## config.mk

```make
export PLATFORM = ihp-sg13g2
export DESIGN_NAME = crossing_sequencer
export DESIGN_NICKNAME = d
export VERILOG_FILES = /design/src/rtl/crossing_pkg.sv /design/src/rtl/crossing_timer.sv /design/src/rtl/crossing_sequencer.sv
export SDC_FILE = /design/constraint.sdc
export NUM_CORES = 1
export LEC_CHECK = 0
export BUFFER_PORTS_ARGS = -buffer_cell sg13g2_buf_4
export CORE_ASPECT_RATIO = 0.8
export CORE_MARGIN = 24
export CORE_UTILIZATION = 35
export CTS_CLUSTER_SIZE = 8
export DETAILED_ROUTE_END_ITERATION = 6
export GPL_TIMING_DRIVEN = 0
export PLACE_DENSITY = 0.51
export SYNTH_ARGS = -nofsm -noshare
export SYNTH_HDL_FRONTEND = slang
export SYNTH_HIERARCHICAL = 1
export SYNTH_SLANG_ARGS = --single-unit
export TNS_END_PERCENT = 30
```

## constraint.sdc

```tcl
create_clock -name clk -period 2.7 [get_ports clk]
set_clock_uncertainty 0.1 [all_clocks]
set_input_delay 0.405 -clock clk [delete_from_list [all_inputs] [get_ports clk]]
set_output_delay 0.405 -clock clk [all_outputs]
set_load 0.005 [all_outputs]
```

## src/rtl/crossing_pkg.sv

```systemverilog
// Shared constants for the level-crossing sequencer: state codes, default
// phase lengths, the registered lamp/barrier output bundle and its decode.
package crossing_pkg;

  // State codes as seen on present_state
  localparam logic [3:0] ST_IDLE   = 4'b0000;
  localparam logic [3:0] ST_BLINK  = 4'b0011;
  localparam logic [3:0] ST_AMBER  = 4'b0100;
  localparam logic [3:0] ST_LOWER  = 4'b0110;
  localparam logic [3:0] ST_CLOSED = 4'b0111;
  localparam logic [3:0] ST_RAISE  = 4'b1010;
  localparam logic [3:0] ST_CLEAR  = 4'b1011;
  localparam logic [3:0] ST_FAULT  = 4'b1111;

  // Default phase lengths in clock cycles
  localparam logic [15:0] T_BLINK_DEF = 16'd50;
  localparam logic [15:0] T_AMBER_DEF = 16'd100;
  localparam logic [15:0] T_CLEAR_DEF = 16'd20;
  localparam logic [15:0] T_WDOG_DEF  = 16'd5000;

  // Output bundle; al is active-low (0 = alarm sounding)
  typedef struct packed {
    logic y;
    logic v;
    logic r;
    logic a;
    logic vint;
    logic al;
    logic b1;
    logic b2;
  } lamps_t;

  // A phase of N cycles loads N-1 so the zero cycle is the last one;
  // a length of 0 degenerates to a single cycle.
  function automatic logic [15:0] load_value(input logic [15:0] cycles);
    return (cycles == 16'd0) ? 16'd0 : cycles - 16'd1;
  endfunction

  // States covered by the watchdog (barriers commanded or in motion)
  function automatic logic is_watched(input logic [3:0] st);
    return (st == ST_LOWER) || (st == ST_CLOSED) || (st == ST_RAISE);
  endfunction

  // Lamp/barrier pattern for each state; unknown codes show the idle pattern
  function automatic lamps_t decode_lamps(input logic [3:0] st);
    lamps_t o;
    o = '{y: 1'b0, v: 1'b1, r: 1'b0, a: 1'b0, vint: 1'b0, al: 1'b1, b1: 1'b0, b2: 1'b0};
    case (st)
      ST_BLINK:  o = '{y: 1'b0, v: 1'b0, r: 1'b0, a: 1'b0, vint: 1'b1, al: 1'b1, b1: 1'b0, b2: 1'b0};
      ST_AMBER:  o = '{y: 1'b0, v: 1'b0, r: 1'b0, a: 1'b1, vint: 1'b0, al: 1'b0, b1: 1'b0, b2: 1'b0};
      ST_LOWER:  o = '{y: 1'b0, v: 1'b0, r: 1'b0, a: 1'b1, vint: 1'b0, al: 1'b0, b1: 1'b1, b2: 1'b1};
      ST_CLOSED: o = '{y: 1'b0, v: 1'b0, r: 1'b1, a: 1'b0, vint: 1'b0, al: 1'b0, b1: 1'b1, b2: 1'b1};
      ST_RAISE:  o = '{y: 1'b1, v: 1'b0, r: 1'b1, a: 1'b0, vint: 1'b0, al: 1'b1, b1: 1'b0, b2: 1'b0};
      ST_CLEAR:  o = '{y: 1'b1, v: 1'b1, r: 1'b0, a: 1'b0, vint: 1'b0, al: 1'b1, b1: 1'b0, b2: 1'b0};
      ST_FAULT:  o = '{y: 1'b0, v: 1'b0, r: 1'b1, a: 1'b0, vint: 1'b0, al: 1'b0, b1: 1'b1, b2: 1'b1};
      default:   o = '{y: 1'b0, v: 1'b1, r: 1'b0, a: 1'b0, vint: 1'b0, al: 1'b1, b1: 1'b0, b2: 1'b0};
    endcase
    return o;
  endfunction

endpackage

```

## src/rtl/crossing_timer.sv

```systemverilog
// Loadable 16-bit down-counter that holds at zero and flags it.
module crossing_timer (
  input  logic        clk,
  input  logic        rst_n,
  input  logic        load_i,
  input  logic        en_i,
  input  logic [15:0] load_val_i,
  output logic        zero_o
);

  logic [15:0] count_q;

  // Load takes priority; otherwise count down and stick at zero
  always_ff @(posedge clk or negedge rst_n) begin
    if (!rst_n) begin
      count_q <= 16'd0;
    end else if (load_i) begin
      count_q <= load_val_i;
    end else if (en_i && (count_q != 16'd0)) begin
      count_q <= count_q - 16'd1;
    end
  end

  assign zero_o = (count_q == 16'd0);

endmodule

```

## src/rtl/crossing_sequencer.sv

```systemverilog
// Level-crossing sequencer: green -> blinking -> amber -> barriers down ->
// closed -> barriers up -> clear -> green. All outputs are registered and
// change on the same edge as present_state.
// Optional watchdog: define CROSSING_WATCHDOG_EN to bound the time spent in
// LOWER/CLOSED/RAISE; on expiry the block latches FAULT until reset.
module crossing_sequencer
  import crossing_pkg::*;
#(
  parameter logic [15:0] T_BLINK = T_BLINK_DEF,
  parameter logic [15:0] T_AMBER = T_AMBER_DEF,
  parameter logic [15:0] T_CLEAR = T_CLEAR_DEF,
  parameter logic [15:0] T_WDOG  = T_WDOG_DEF
) (
  input  logic       clk,
  input  logic       rst_n,
  input  logic       arrive,
  input  logic       depart,
  input  logic       bar_down,
  input  logic       bar_up,
  output logic [3:0] present_state,
  output logic       y,
  output logic       v,
  output logic       r,
  output logic       a,
  output logic       vint,
  output logic       al,
  output logic       b1,
  output logic       b2
);

  logic [3:0]  state_q, state_d;
  lamps_t      lamps_q;
  logic        tmr_load;
  logic [15:0] tmr_val;
  logic        tmr_zero;
  logic        wdog_zero;

  // Phase timer shared by BLINK, AMBER and CLEAR
  crossing_timer u_phase_tmr (
    .clk       (clk),
    .rst_n     (rst_n),
    .load_i    (tmr_load),
    .en_i      (1'b1),
    .load_val_i(tmr_val),
    .zero_o    (tmr_zero)
  );

`ifdef CROSSING_WATCHDOG_EN
  logic wdog_load;

  // Arm the watchdog only when entering the guarded region from outside, so
  // a re-arrival from RAISE keeps the running count.
  assign wdog_load = (state_d == ST_LOWER) && !is_watched(state_q);

  crossing_timer u_wdog_tmr (
    .clk       (clk),
    .rst_n     (rst_n),
    .load_i    (wdog_load),
    .en_i      (1'b1),
    .load_val_i(load_value(T_WDOG)),
    .zero_o    (wdog_zero)
  );
`else
  logic unused_wdog;
  assign wdog_zero   = 1'b0;
  assign unused_wdog = ^T_WDOG;
`endif

  // Next-state and timer-load decisions
  always_comb begin
    state_d  = state_q;
    tmr_load = 1'b0;
    tmr_val  = 16'd0;
    case (state_q)
      ST_IDLE: begin
        if (arrive) begin
          state_d  = ST_BLINK;
          tmr_load = 1'b1;
          tmr_val  = load_value(T_BLINK);
        end
      end
      ST_BLINK: begin
        if (tmr_zero) begin
          state_d  = ST_AMBER;
          tmr_load = 1'b1;
          tmr_val  = load_value(T_AMBER);
        end
      end
      ST_AMBER: begin
        if (tmr_zero) state_d = ST_LOWER;
      end
      ST_LOWER: begin
        if (bar_down) state_d = ST_CLOSED;
      end
      ST_CLOSED: begin
        if (depart) state_d = ST_RAISE;
      end
      ST_RAISE: begin
        // A new train overrides the raise in progress
        if (arrive) begin
          state_d = ST_LOWER;
        end else if (bar_up) begin
          state_d  = ST_CLEAR;
          tmr_load = 1'b1;
          tmr_val  = load_value(T_CLEAR);
        end
      end
      ST_CLEAR: begin
        if (arrive)        state_d = ST_LOWER;
        else if (tmr_zero) state_d = ST_IDLE;
      end
`ifdef CROSSING_WATCHDOG_EN
      ST_FAULT: state_d = ST_FAULT;
`endif
      default: state_d = ST_IDLE;
    endcase
    // Watchdog expiry overrides any transition inside the guarded region
    if (is_watched(state_q) && wdog_zero) begin
      state_d  = ST_FAULT;
      tmr_load = 1'b0;
    end
  end

  // State and output registers; outputs decode the next state so they
  // update on the same edge as present_state.
  always_ff @(posedge clk or negedge rst_n) begin
    if (!rst_n) begin
      state_q <= ST_IDLE;
      lamps_q <= decode_lamps(ST_IDLE);
    end else begin
      state_q <= state_d;
      lamps_q <= decode_lamps(state_d);
    end
  end

  assign present_state = state_q;
  assign y    = lamps_q.y;
  assign v    = lamps_q.v;
  assign r    = lamps_q.r;
  assign a    = lamps_q.a;
  assign vint = lamps_q.vint;
  assign al   = lamps_q.al;
  assign b1   = lamps_q.b1;
  assign b2   = lamps_q.b2;

endmodule

```

==> results by group, run 1 <==
Floorplanning
  – Core area: roughly 8100 um2
  – DIE AREA: around 20000 um2
  – Initial core utilization: a little over a third
  – Die Wd: 150.5 um
  – # rows: 21
  – # Taps: 0
  – Die Height: 130.0 um
  – I/O pin cnt: 18

GRT
  – Largest net degree at the start of global routing: 9
  – Gr ovfl total: 0
  – Initial antenna violation count: 0
  – First-pass GRT wire length: 9784 um
  – Vias in the first global route: 1581
  – GR Util All Layers: 4.272%

Timing
  – Endpoints failing setup: 0
  – Slew headroom: between 80% and 90%
  – Fin crit share: between 80 and 90%
  – Setup ws final: roughly 0.29 ns
  – Measured slew at the worst slew-check pin: 0.2969 ns
  – Fin. Hold Viols: 0
  – Max-fanout violation count: 0
  – Min Clock Period, post-route: between 2 and 2.5 ns
  – Setup TNS: 0 ns
  – Final max-slew violation count: 0
  – Unrepaired setup endpoints after global routing: no
  – Fmax: 415.0 MHz
  – Fin Hold WS: 0.2177 ns

Routing
  – Antenna Nets Post-Route: 0
  – DRC: 0
  – Initial drt markers: around 90
  – Routed WL: roughly 5800 um
  – WL/cell: 22.96 um
  – Metal2 wire length: approximately 3000 um
  – DR vias: ~1500
  – Metal3 WL: approximately 2600 um
  – WL Metal4: ~100 um
  – DR top layer: Metal4
  – Pre-Repair DR Iteration Count: 4
  – Avg Vias per Cell: 6.068

Synthesis
  – #FFs+latches synth: 26
  – Post-Syn Area: approximately 2900 um2
  – Post-Synthesis Cells: between 150 and 200
  – Sequential-to-total area share from yosys stat: between 40% and 50%
  – Average cell area after synthesis: about 15 um2
  – Synth Flop Type: dfrbpq_1
  – Netlist cell types: 34
  – Synth Warn #: 4

Place
  – Hpwl dp: around 4600 um
  – Placement Setup Slack: approximately 0.038 ns
  – # port buffers: 17
  – GPL Wtd Cong: around 0.45

Worst setup path
  – Crit-path cells: nor3_2, nand4_1, buf_2, nor2_1, nand3_1, o21ai_1, and2_1, or2_1, buf_1, buf_2, buf_1, buf_1, nand2_1, a21oi_1
  – Max stage delay cell, worst path: dfrbpq_1
  – Reg-to-reg startpoint: u_phase_tmr/count_q[11]$_DFFE_PN0P_
  – Crit. End Element: flip-flop
  – CP dominant cell by count: buf_1
  – Critical path launch point type: flip-flop
  – Worst Path Required: roughly 2.7 ns
  – CP max FO: 8
  – Crit Path Class: reg -> reg
  – Critical path's top delay family: simple AND/OR/NAND/NOR gates
  – Crit path from: u_phase_tmr/count_q[11]$_DFFE_PN0P_
  – CP bufs+invs: 5
  – CP peak stage delay: around 0.23 ns
  – WP data arrival: roughly 2.4 ns

Clock network
  – CTS max path bufs: 2
  – Clock sink count: 26
  – CTS tree: built
  – H-tree depth: 2
  – Clock transition at the registers of the reported paths: roughly 0.05 ns
  – CTS Buf Count: 5
  – Clk Latency, worst-skew pair: roughly 0.2 ns
  – Root Buffer: buf_4
  – Hold-fix buffer count after cts: 0

Cells and area
  – Ant diodes: 0
  – Core Util, Final: approximately 43%
  – Commonest non-fill, non-tap cell in the layout: dfrbpq_1
  – Area Overhead vs Synth: 19.48%
  – Sequential Area: 1274 um2
  – Layout Nets: about 260
  – Multi-input logic area: ~1400 um2
  – Most frequent cells in the layout: 26 x dfrbpq_1, 24 x buf_4, 22 x buf_1, 18 x inv_1, 16 x nor2_1
  – Fillers: 518
  – Share of layout cells above drive strength 1: 14.74%

Pwr
  – Leak: approximately 300 nW
  – Max rail drop VDD: roughly 3000 uV
  – PD cells: roughly 400 nW/um2

Hold path
  – Hold crit path type: reg -> reg
  – Hold Startpoint: u_phase_tmr/count_q[6]$_DFFE_PN0P_

Run
  – Max_cap viols: 0

Status
  – Status: completed
[per-layer routing]
layer | GRT usage [%] | vias to the layer above
Metal3 | 7.230 | 37
Metal1 | - | 800
Metal5 | 0 | -
Metal2 | 10.11 | 686
Metal4 | 0 | 0
[power by group]
part / switching, mW / internal (mW)
sequential: 0.0852 / 0.717
clock: 0.0884 / 0.0709
combinational: 0.248 / 0.211
[synthesized netlist by cell type, types with 3 or more instances]
library cell | n | area [um2]
a21oi_1 | 12 | 108.9
nand4_1 | 7 | 76.20
nand2b_1 | 5 | 45.36
o21ai_1 | 12 | 108.9
nand3b_1 | 7 | 88.91
a21o_1 | 3 | 38.10
mux2_1 | 6 | 108.9
buf_1 | 6 | 43.55
inv_1 | 16 | 87.09
nand3_1 | 9 | 81.65
and3_1 | 4 | 50.80
nor4_1 | 5 | 54.43
and2_1 | 3 | 27.22
a22oi_1 | 7 | 75.94
nand2_1 | 13 | 94.35
nor2_1 | 16 | 116.1
nor2b_1 | 8 | 72.58
nor3_1 | 7 | 63.50
dfrbpq_1 | 26 | 1274
[kinds of logic after synthesis]
group | synth area share (%)
AO/OA/AOI/OAI | 12.26
buffers and inverters | 7.214
flip-flops | 43.28
AND/OR/NAND/NOR | 33.05
multiplexers | 3.699
other | 0.4933
[final timing paths]
check                      slack, ns  cells past startpoint                             endpoint
max                             0.29                     14   u_phase_tmr/count_q[1]$_DFFE_PN0P_
min                             0.22                      2   u_phase_tmr/count_q[6]$_DFFE_PN0P_
max reg2reg                     0.29                     14   u_phase_tmr/count_q[1]$_DFFE_PN0P_
min reg2reg                     0.22                      2   u_phase_tmr/count_q[6]$_DFFE_PN0P_
max in group asynchronous       1.77                      3           present_state[0]$_DFF_PN0_
min in group asynchronous       0.56                      3  u_phase_tmr/count_q[12]$_DFFE_PN0P_
[stage by stage]
step,area (um2),power [mW],instances
2_1_floorplan,3052,1.100,209
3_3_place_gp,3299,1.230,226
3_5_place_dp,3400,1.264,240
4_1_cts,3484,1.427,247
5_1_grt,3516,1.513,251
6_report,3516,1.421,251
[repair_timing]
item / 4_1_cts / 5_1_grt
endpoints found under the hold margin: 0 / 0
endpoints found under the setup margin: 0 / 6
setup buffers: 0 / 4
resized for setup: 0 / 1
[registers in the layout, summed over array words and instances, names as in the netlist]
signal / count
y: 1
b1: 1
u_phase_tmr/count_q: 16
vint: 1
a: 1
r: 1
al: 1
present_state: 3
v: 1
[layout make-up]
cell class	instances	area share [%]
Clock buffer	5	2.064
Tie cell	17	3.509
Inverter	17	2.683
Clock inverter	2	0.3096
Buffer	9	3.354
Timing Repair Buffer	35	10.84
Multi-Input combinational cell	140	41.02
Sequential cell	26	36.22
[worst min-delay path: cells and delay by family (launching register included)]
family / cells / cell delay (ns)
flip-flops: 1 / 0.18
AO/OA/AOI/OAI: 2 / 0.10
Power figures use the tool's default switching activity.
==> run 2, diff against run 1 <==
- CORE_ASPECT_RATIO: 0.8 -> 1.75
- TNS_END_PERCENT: 30 -> default
==> results by group, run 2 (synthesis results as in run 1) <==
Timing
  – Final max-slew violation count: 0
  – Slew headroom: between 80% and 90%
  – Fin crit share: between 90% and 100%
  – Min Clock Period, post-route: roughly 2.5 ns
  – Endpoints failing setup: 0
  – Fin Hold WS: between 0.2 and 0.25 ns
  – Setup TNS: 0 ns
  – Measured slew at the worst slew-check pin: around 0.34 ns
  – Fmax: roughly 400 MHz
  – Fin. Hold Viols: 0
  – Unrepaired setup endpoints after global routing: no
  – Max-fanout violation count: 0

Hold path
  – Hold Startpoint: u_phase_tmr/count_q[6]$_DFFE_PN0P_
  – Min-Delay Endpoint: u_phase_tmr/count_q[6]$_DFFE_PN0P_
  – Hold crit path type: reg -> reg
  – Hold path cells: 2

Routing
  – WL Metal4: approximately 370 um
  – Antenna Nets Post-Route: 0
  – Avg Vias per Cell: approximately 6.5
  – DRC: 0
  – Initial drt markers: between 100 and 150
  – WL/cell: 25.56 um
  – Pre-Repair DR Iteration Count: 4
  – Metal2 wire length: roughly 3800 um
  – Routed WL: approximately 6300 um
  – Metal3 WL: 2189 um
  – DR vias: between 1500 and 2000

Cells and area
  – Layout Nets: 254
  – Fin cells: between 200 and 250
  – Core Util, Final: 43.15%
  – Ant diodes: 0
  – Final instance area: about 3500 um2
  – Area Overhead vs Synth: 18.74%
  – Share of layout cells above drive strength 1: between 10 and 15%
  – Most frequent cells in the layout: 26 x dfrbpq_1, 24 x buf_4, 19 x buf_1, 18 x inv_1, 16 x nor2_1
  – Commonest non-fill, non-tap cell in the layout: dfrbpq_1
  – Largest register FFs: 16
  – Largest reg by FF count: u_phase_tmr/count_q

Worst setup path
  – WP data arrival: 2.48 ns
  – FF-to-FF End: u_phase_tmr/count_q[1]$_DFFE_PN0P_
  – CP max FO: 8
  – Crit Path Class: reg -> reg
  – Flop2flop setup slack: between 0.15 and 0.2 ns
  – Worst Path Required: around 2.7 ns
  – Cells on worst reg2reg path: 14
  – Reg-to-reg startpoint: u_phase_tmr/count_q[7]$_DFFE_PN0P_
  – Crit. End Element: flip-flop
  – Critical path launch point type: flip-flop

Floorplanning
  – # Taps: 0
  – # rows: 31
  – Core area: 8099 um2
  – Initial core utilization: between 30% and 40%
  – I/O pin cnt: 18
  – Die Wd: around 120 um
  – Die Height: 169.3 um
  – DIE AREA: around 20000 um2

Place
  – Placed Area: roughly 3400 um2
  – Placed insts: 239
  – GPL Wtd Cong: approximately 0.47
  – # port buffers: 17
  – Hpwl dp: ~5100 um

Pwr
  – PD cells: 408.0 nW/um2
  – Leak: ~300 nW
  – Max rail drop VDD: 2602 uV

GRT
  – Largest net degree at the start of global routing: 9
  – GR Util All Layers: between 4 and 5%
  – Gr ovfl total: 0
  – Initial antenna violation count: 0
  – First-pass GRT wire length: 10150 um
  – Vias in the first global route: roughly 1500

Clock network
  – H-tree depth: 2
  – Root Buffer: buf_4
  – Clock sink count: 26
  – CTS max path bufs: 2
  – CTS tree: built
  – Clk Latency, worst-skew pair: ~0.20 ns
  – Clock transition at the registers of the reported paths: 0.05 ns
  – CTS Buf Count: 5

Status
  – Status: completed

Run
  – Max_cap viols: 0
[run 2: cell types whose count changed in the layout (fill, tap and decap cells not counted)]
cell	before	now
buf_1	22	19
[run 2: final cells by class]
class / instances / area [um2]
flip-flops and latches: 26 / 1274
inverters: 17 / 94.35
tie cells: 17 / 123.4
fillers: 514 / 4605
clock buffers: 5 / 72.58
plain buffers: 9 / 117.9
clock inverters: 2 / 10.89
multi-input cells: 140 / 1442
repair buffers: 32 / 359.3
[run 2: report_power, final]
part	internal (mW)	total [mW]	switching, mW
registers	0.717	0.806	0.0891
logic	0.211	0.465	0.253
clock network	0.0708	0.155	0.0841
[run 2: worst max-delay path: stages (launching register included)]
cell and delay [ns]:
dfrbpq_1 0.24, nor4_2 0.27, nand4_1 0.14, buf_2 0.12, nor2_1 0.18, nand3_1 0.17, o21ai_1 0.07, and2_1 0.12
or2_1 0.14, buf_1 0.14, buf_1 0.23, buf_1 0.15, buf_2 0.15, nand2_1 0.08, a21oi_1 0.07
[run 2: metal layers]
layer	up-vias	part of all wire (%)	global-route usage [%]
Metal5	-	0	0
Metal4	0	5.8	0.3321
Metal3	59	35	5.203
Metal2	750	60	14.09
Metal1	792	-	-
[run 2: repair_timing]
action                     in CTS  in global routing
resized for setup               0                  1
setup buffers                   2                  0
setup endpoints to repair       1                  5
pin swaps                       1                  1
hold buffers                    0                  0
[run 2: worst max path at each step]
stage / from / to / slack, ns / cells past startpoint
2_1_floorplan: u_phase_tmr/count_q[7]$_DFFE_PN0P_ / u_phase_tmr/count_q[1]$_DFFE_PN0P_ / 0.76 / 11
3_3_place_gp: u_phase_tmr/count_q[7]$_DFFE_PN0P_ / u_phase_tmr/count_q[1]$_DFFE_PN0P_ / 0.19 / 11
3_5_place_dp: u_phase_tmr/count_q[7]$_DFFE_PN0P_ / u_phase_tmr/count_q[1]$_DFFE_PN0P_ / 0.008 / 13
4_1_cts: u_phase_tmr/count_q[7]$_DFFE_PN0P_ / u_phase_tmr/count_q[1]$_DFFE_PN0P_ / 0.15 / 14
5_1_grt: u_phase_tmr/count_q[7]$_DFFE_PN0P_ / u_phase_tmr/count_q[1]$_DFFE_PN0P_ / 0.001 / 14
6_report: u_phase_tmr/count_q[7]$_DFFE_PN0P_ / u_phase_tmr/count_q[1]$_DFFE_PN0P_ / 0.19 / 14
[run 2: stage by stage]
stage                     setup WS (ns)  power [mW]
after floorplan                  0.7648       1.100
after global placement           0.1944       1.229
final                            0.1889       1.426
after global routing           0.001340       1.520
after detailed placement       0.008155       1.271
after CTS                        0.1503       1.427
==> run 3, diff against run 2 <==
- PLACE_DENSITY: 0.51 -> 0.52
- SYNTH_HIERARCHICAL: 1 -> default
==> results by group, run 3 <==
Floorplanning
  – DIE AREA: 17700 um2
  – I/O pin cnt: 18
  – # rows: 28
  – Core area: approximately 6700 um2
  – Die Wd: about 110 um
  – Initial core utilization: between 30% and 40%
  – # Taps: 0
  – Die Height: 158.9 um

Status
  – Status: completed

Clock network
  – Postcts setup bufs: 0
  – Clk Latency, worst-skew pair: between 0.15 and 0.2 ns
  – Post-cts sizing count: 0
  – H-tree depth: 2
  – CTS tree: built
  – CTS Buf Count: 5
  – Root Buffer: buf_4
  – Hold-fix buffer count after cts: 0
  – Clock sink count: 26
  – CTS max path bufs: 2
  – Clock transition at the registers of the reported paths: roughly 0.05 ns

Routing
  – DR vias: roughly 1200
  – Antenna Nets Post-Route: 0
  – Initial drt markers: 45
  – WL/cell: between 20 and 30 um
  – Routed WL: between 4000 and 5000 um
  – DRC: 0
  – Pre-Repair DR Iteration Count: 4
  – Avg Vias per Cell: 6.508

Cells and area
  – Largest reg by FF count: u_phase_tmr.count_q
  – Core Util, Final: 42.26%
  – Share of layout cells above drive strength 1: between 10% and 20%
  – Commonest non-fill, non-tap cell in the layout: dfrbpq_1
  – Fillers: ~430
  – Largest register FFs: 16
  – Most frequent cells in the layout: 26 x dfrbpq_1, 22 x buf_4, 15 x nand2_1, 14 x nor2_1
  – Area Overhead vs Synth: 15.19%
  – Ant diodes: 0
  – Fin cells: 177
  – Layout Nets: between 150 and 200

Pwr
  – Switching power: 0.2512 mW
  – Int Pwr: 0.8204 mW
  – Total power: ~1.1 mW
  – PD cells: about 380 nW/um2
  – Sw Share: between 20% and 30%
  – Comb power frac: a little under a quarter
  – Clock power frac: 14.0%
  – Max rail drop VDD: ~2200 uV
  – Leak: 252.8 nW
  – Sequential share of power: 62.0%

Worst setup path
  – Max stage delay cell, worst path: a21oi_1
  – Crit Path Class: reg -> reg
  – Reg-to-reg startpoint: y$_DFF_PN0_
  – Cells on worst reg2reg path: 7
  – CP max FO: 8
  – Crit-path cells: buf_1, nand2b_1, or2_1, a21oi_1, or2_1, buf_8, a21oi_1
  – Critical path launch point type: flip-flop
  – Critical path's top delay family: simple AND/OR/NAND/NOR gates
  – CP peak stage delay: between 0.3 and 0.4 ns
  – Worst Path Required: roughly 2.7 ns
  – FF-to-FF End: u_phase_tmr.count_q[8]$_DFFE_PN0P_
  – Crit. End Element: flip-flop
  – CP bufs+invs: 2
  – Flop2flop setup slack: 1.26 ns
  – WP data arrival: 1.42 ns

Timing
  – Setup ws final: around 1.3 ns
  – Fin. Hold Viols: 0
  – Unrepaired setup endpoints after global routing: no
  – Min Clock Period, post-route: around 1.4 ns
  – Fmax: about 690 MHz
  – Endpoints failing setup: 0
  – Final max-slew violation count: 0
  – Fin crit share: a little over half
  – Max-fanout violation count: 0
  – Slew headroom: between 80% and 90%
  – Setup TNS: 0 ns
  – Measured slew at the worst slew-check pin: around 0.37 ns

GRT
  – GR Util All Layers: under 10%
  – Largest net degree at the start of global routing: 9
  – Initial antenna violation count: 0
  – First-pass GRT wire length: roughly 7600 um
  – Metal4 usage: 0%
  – Global route hottest layer: Metal2
  – Gr ovfl total: 0
  – Metal2 usage: 11.30%
  – Vias in the first global route: about 1200
  – Metal3 Track Usage GR: 5.207%

Place
  – # port buffers: 17
  – Placed insts: between 150 and 200
  – GPL Wtd Cong: ~0.47
  – Placement Setup Slack: between 1 and 1.5 ns
  – Hpwl dp: 3680 um

Synthesis
  – Post-Synthesis Cells: around 150
  – Synth Flop Type: dfrbpq_1
  – Synth Warn #: 1
  – Post-Syn Area: 2460 um2
  – Average cell area after synthesis: ~17 um2
  – Yosys top cell by area: dfrbpq_1
  – Syn nets: 153
  – Count leader, synth: dfrbpq_1
  – #FFs+latches synth: 26
  – Commonest cells in the synthesized netlist: 26 x dfrbpq_1, 15 x nand2_1, 14 x nor2_1
  – Post-synth top area share: 51.77%
  – Netlist cell types: 26
  – Synth area leaders: dfrbpq_1 52%, nand2_1 4.4%, o21ai_1 4.4%
  – Sequential-to-total area share from yosys stat: about half

Hold path
  – Hold Startpoint: u_phase_tmr.count_q[15]$_DFFE_PN0P_
  – Hold crit path type: reg -> reg
  – Min-Delay Endpoint: u_phase_tmr.count_q[15]$_DFFE_PN0P_
  – Hold path cells: 2

Run
  – Max_cap viols: 0
[run 3: cell type report]
| cell class | instances | area (um2) | share of cell area (%) |
|---|---|---|---|
| Buffer | 4 | 47.17 | 1.665 |
| Sequential cell | 26 | 1274 | 44.94 |
| Clock buffer | 5 | 72.58 | 2.561 |
| Inverter | 4 | 21.77 | 0.7682 |
| Timing Repair Buffer | 23 | 290.3 | 10.24 |
| Clock inverter | 2 | 10.89 | 0.3841 |
| Multi-Input combinational cell | 113 | 1118 | 39.44 |
[run 3: metrics by stage]
stage | cell area [um2] | hold slack, ns
after floorplan | 2460 | 0.1638
after global placement | 2707 | 0.1750
after detailed placement | 2751 | 0.1856
after CTS | 2834 | 0.1988
after global routing | 2834 | 0.2240
final | 2834 | 0.2024
[run 3: worst reg2reg max path: stages (launching register included)]
cell	delay (ns)
dfrbpq_1	0.21
buf_1	0.16
nand2b_1	0.12
or2_1	0.13
a21oi_1	0.31
or2_1	0.17
buf_8	0.09
a21oi_1	0.04
[run 3: worst max path at each step]
| stage | cells after the start | end | startpoint | slack [ns] |
|---|---|---|---|---|
| final | 7 | u_phase_tmr.count_q[8]$_DFFE_PN0P_ | y$_DFF_PN0_ | 1.26 |
| after global routing | 5 | a$_DFF_PN0_ | u_phase_tmr.count_q[0]$_DFFE_PN0P_ | 1.12 |
| after CTS | 7 | u_phase_tmr.count_q[8]$_DFFE_PN0P_ | y$_DFF_PN0_ | 1.25 |
| after detailed placement | 7 | u_phase_tmr.count_q[2]$_DFFE_PN0P_ | arrive | 1.17 |
| after global placement | 7 | u_phase_tmr.count_q[2]$_DFFE_PN0P_ | arrive | 1.19 |
| after floorplan | 6 | u_phase_tmr.count_q[8]$_DFFE_PN0P_ | arrive | 1.43 |
[run 3: kinds of logic after synthesis]
| logic type | share of synthesized area [%] |
|---|---|
| AND/OR/NAND/NOR | 32.01 |
| flip-flops | 51.77 |
| AO/OA/AOI/OAI | 9.732 |
| buffers and inverters | 2.802 |
| XOR/XNOR | 2.950 |
| multiplexers | 0.7375 |
[run 3: layer usage]
metal	part of all wire (%)	vias up	wire, um
Metal4	4.4	0	200
Metal3	38	31	1736
Metal2	58	539	2649
Metal5	0	-	0
Metal1	-	582	-
[run 3: power groups by stage]
stage | Clock, mW | Combinational, mW | Sequential (mW)
floorplan | 0 | 0.163 | 0.666
global placement | 0 | 0.245 | 0.677
detailed placement | 0 | 0.263 | 0.671
CTS | 0.156 | 0.262 | 0.665
global route | 0.169 | 0.293 | 0.675
finish | 0.150 | 0.257 | 0.665
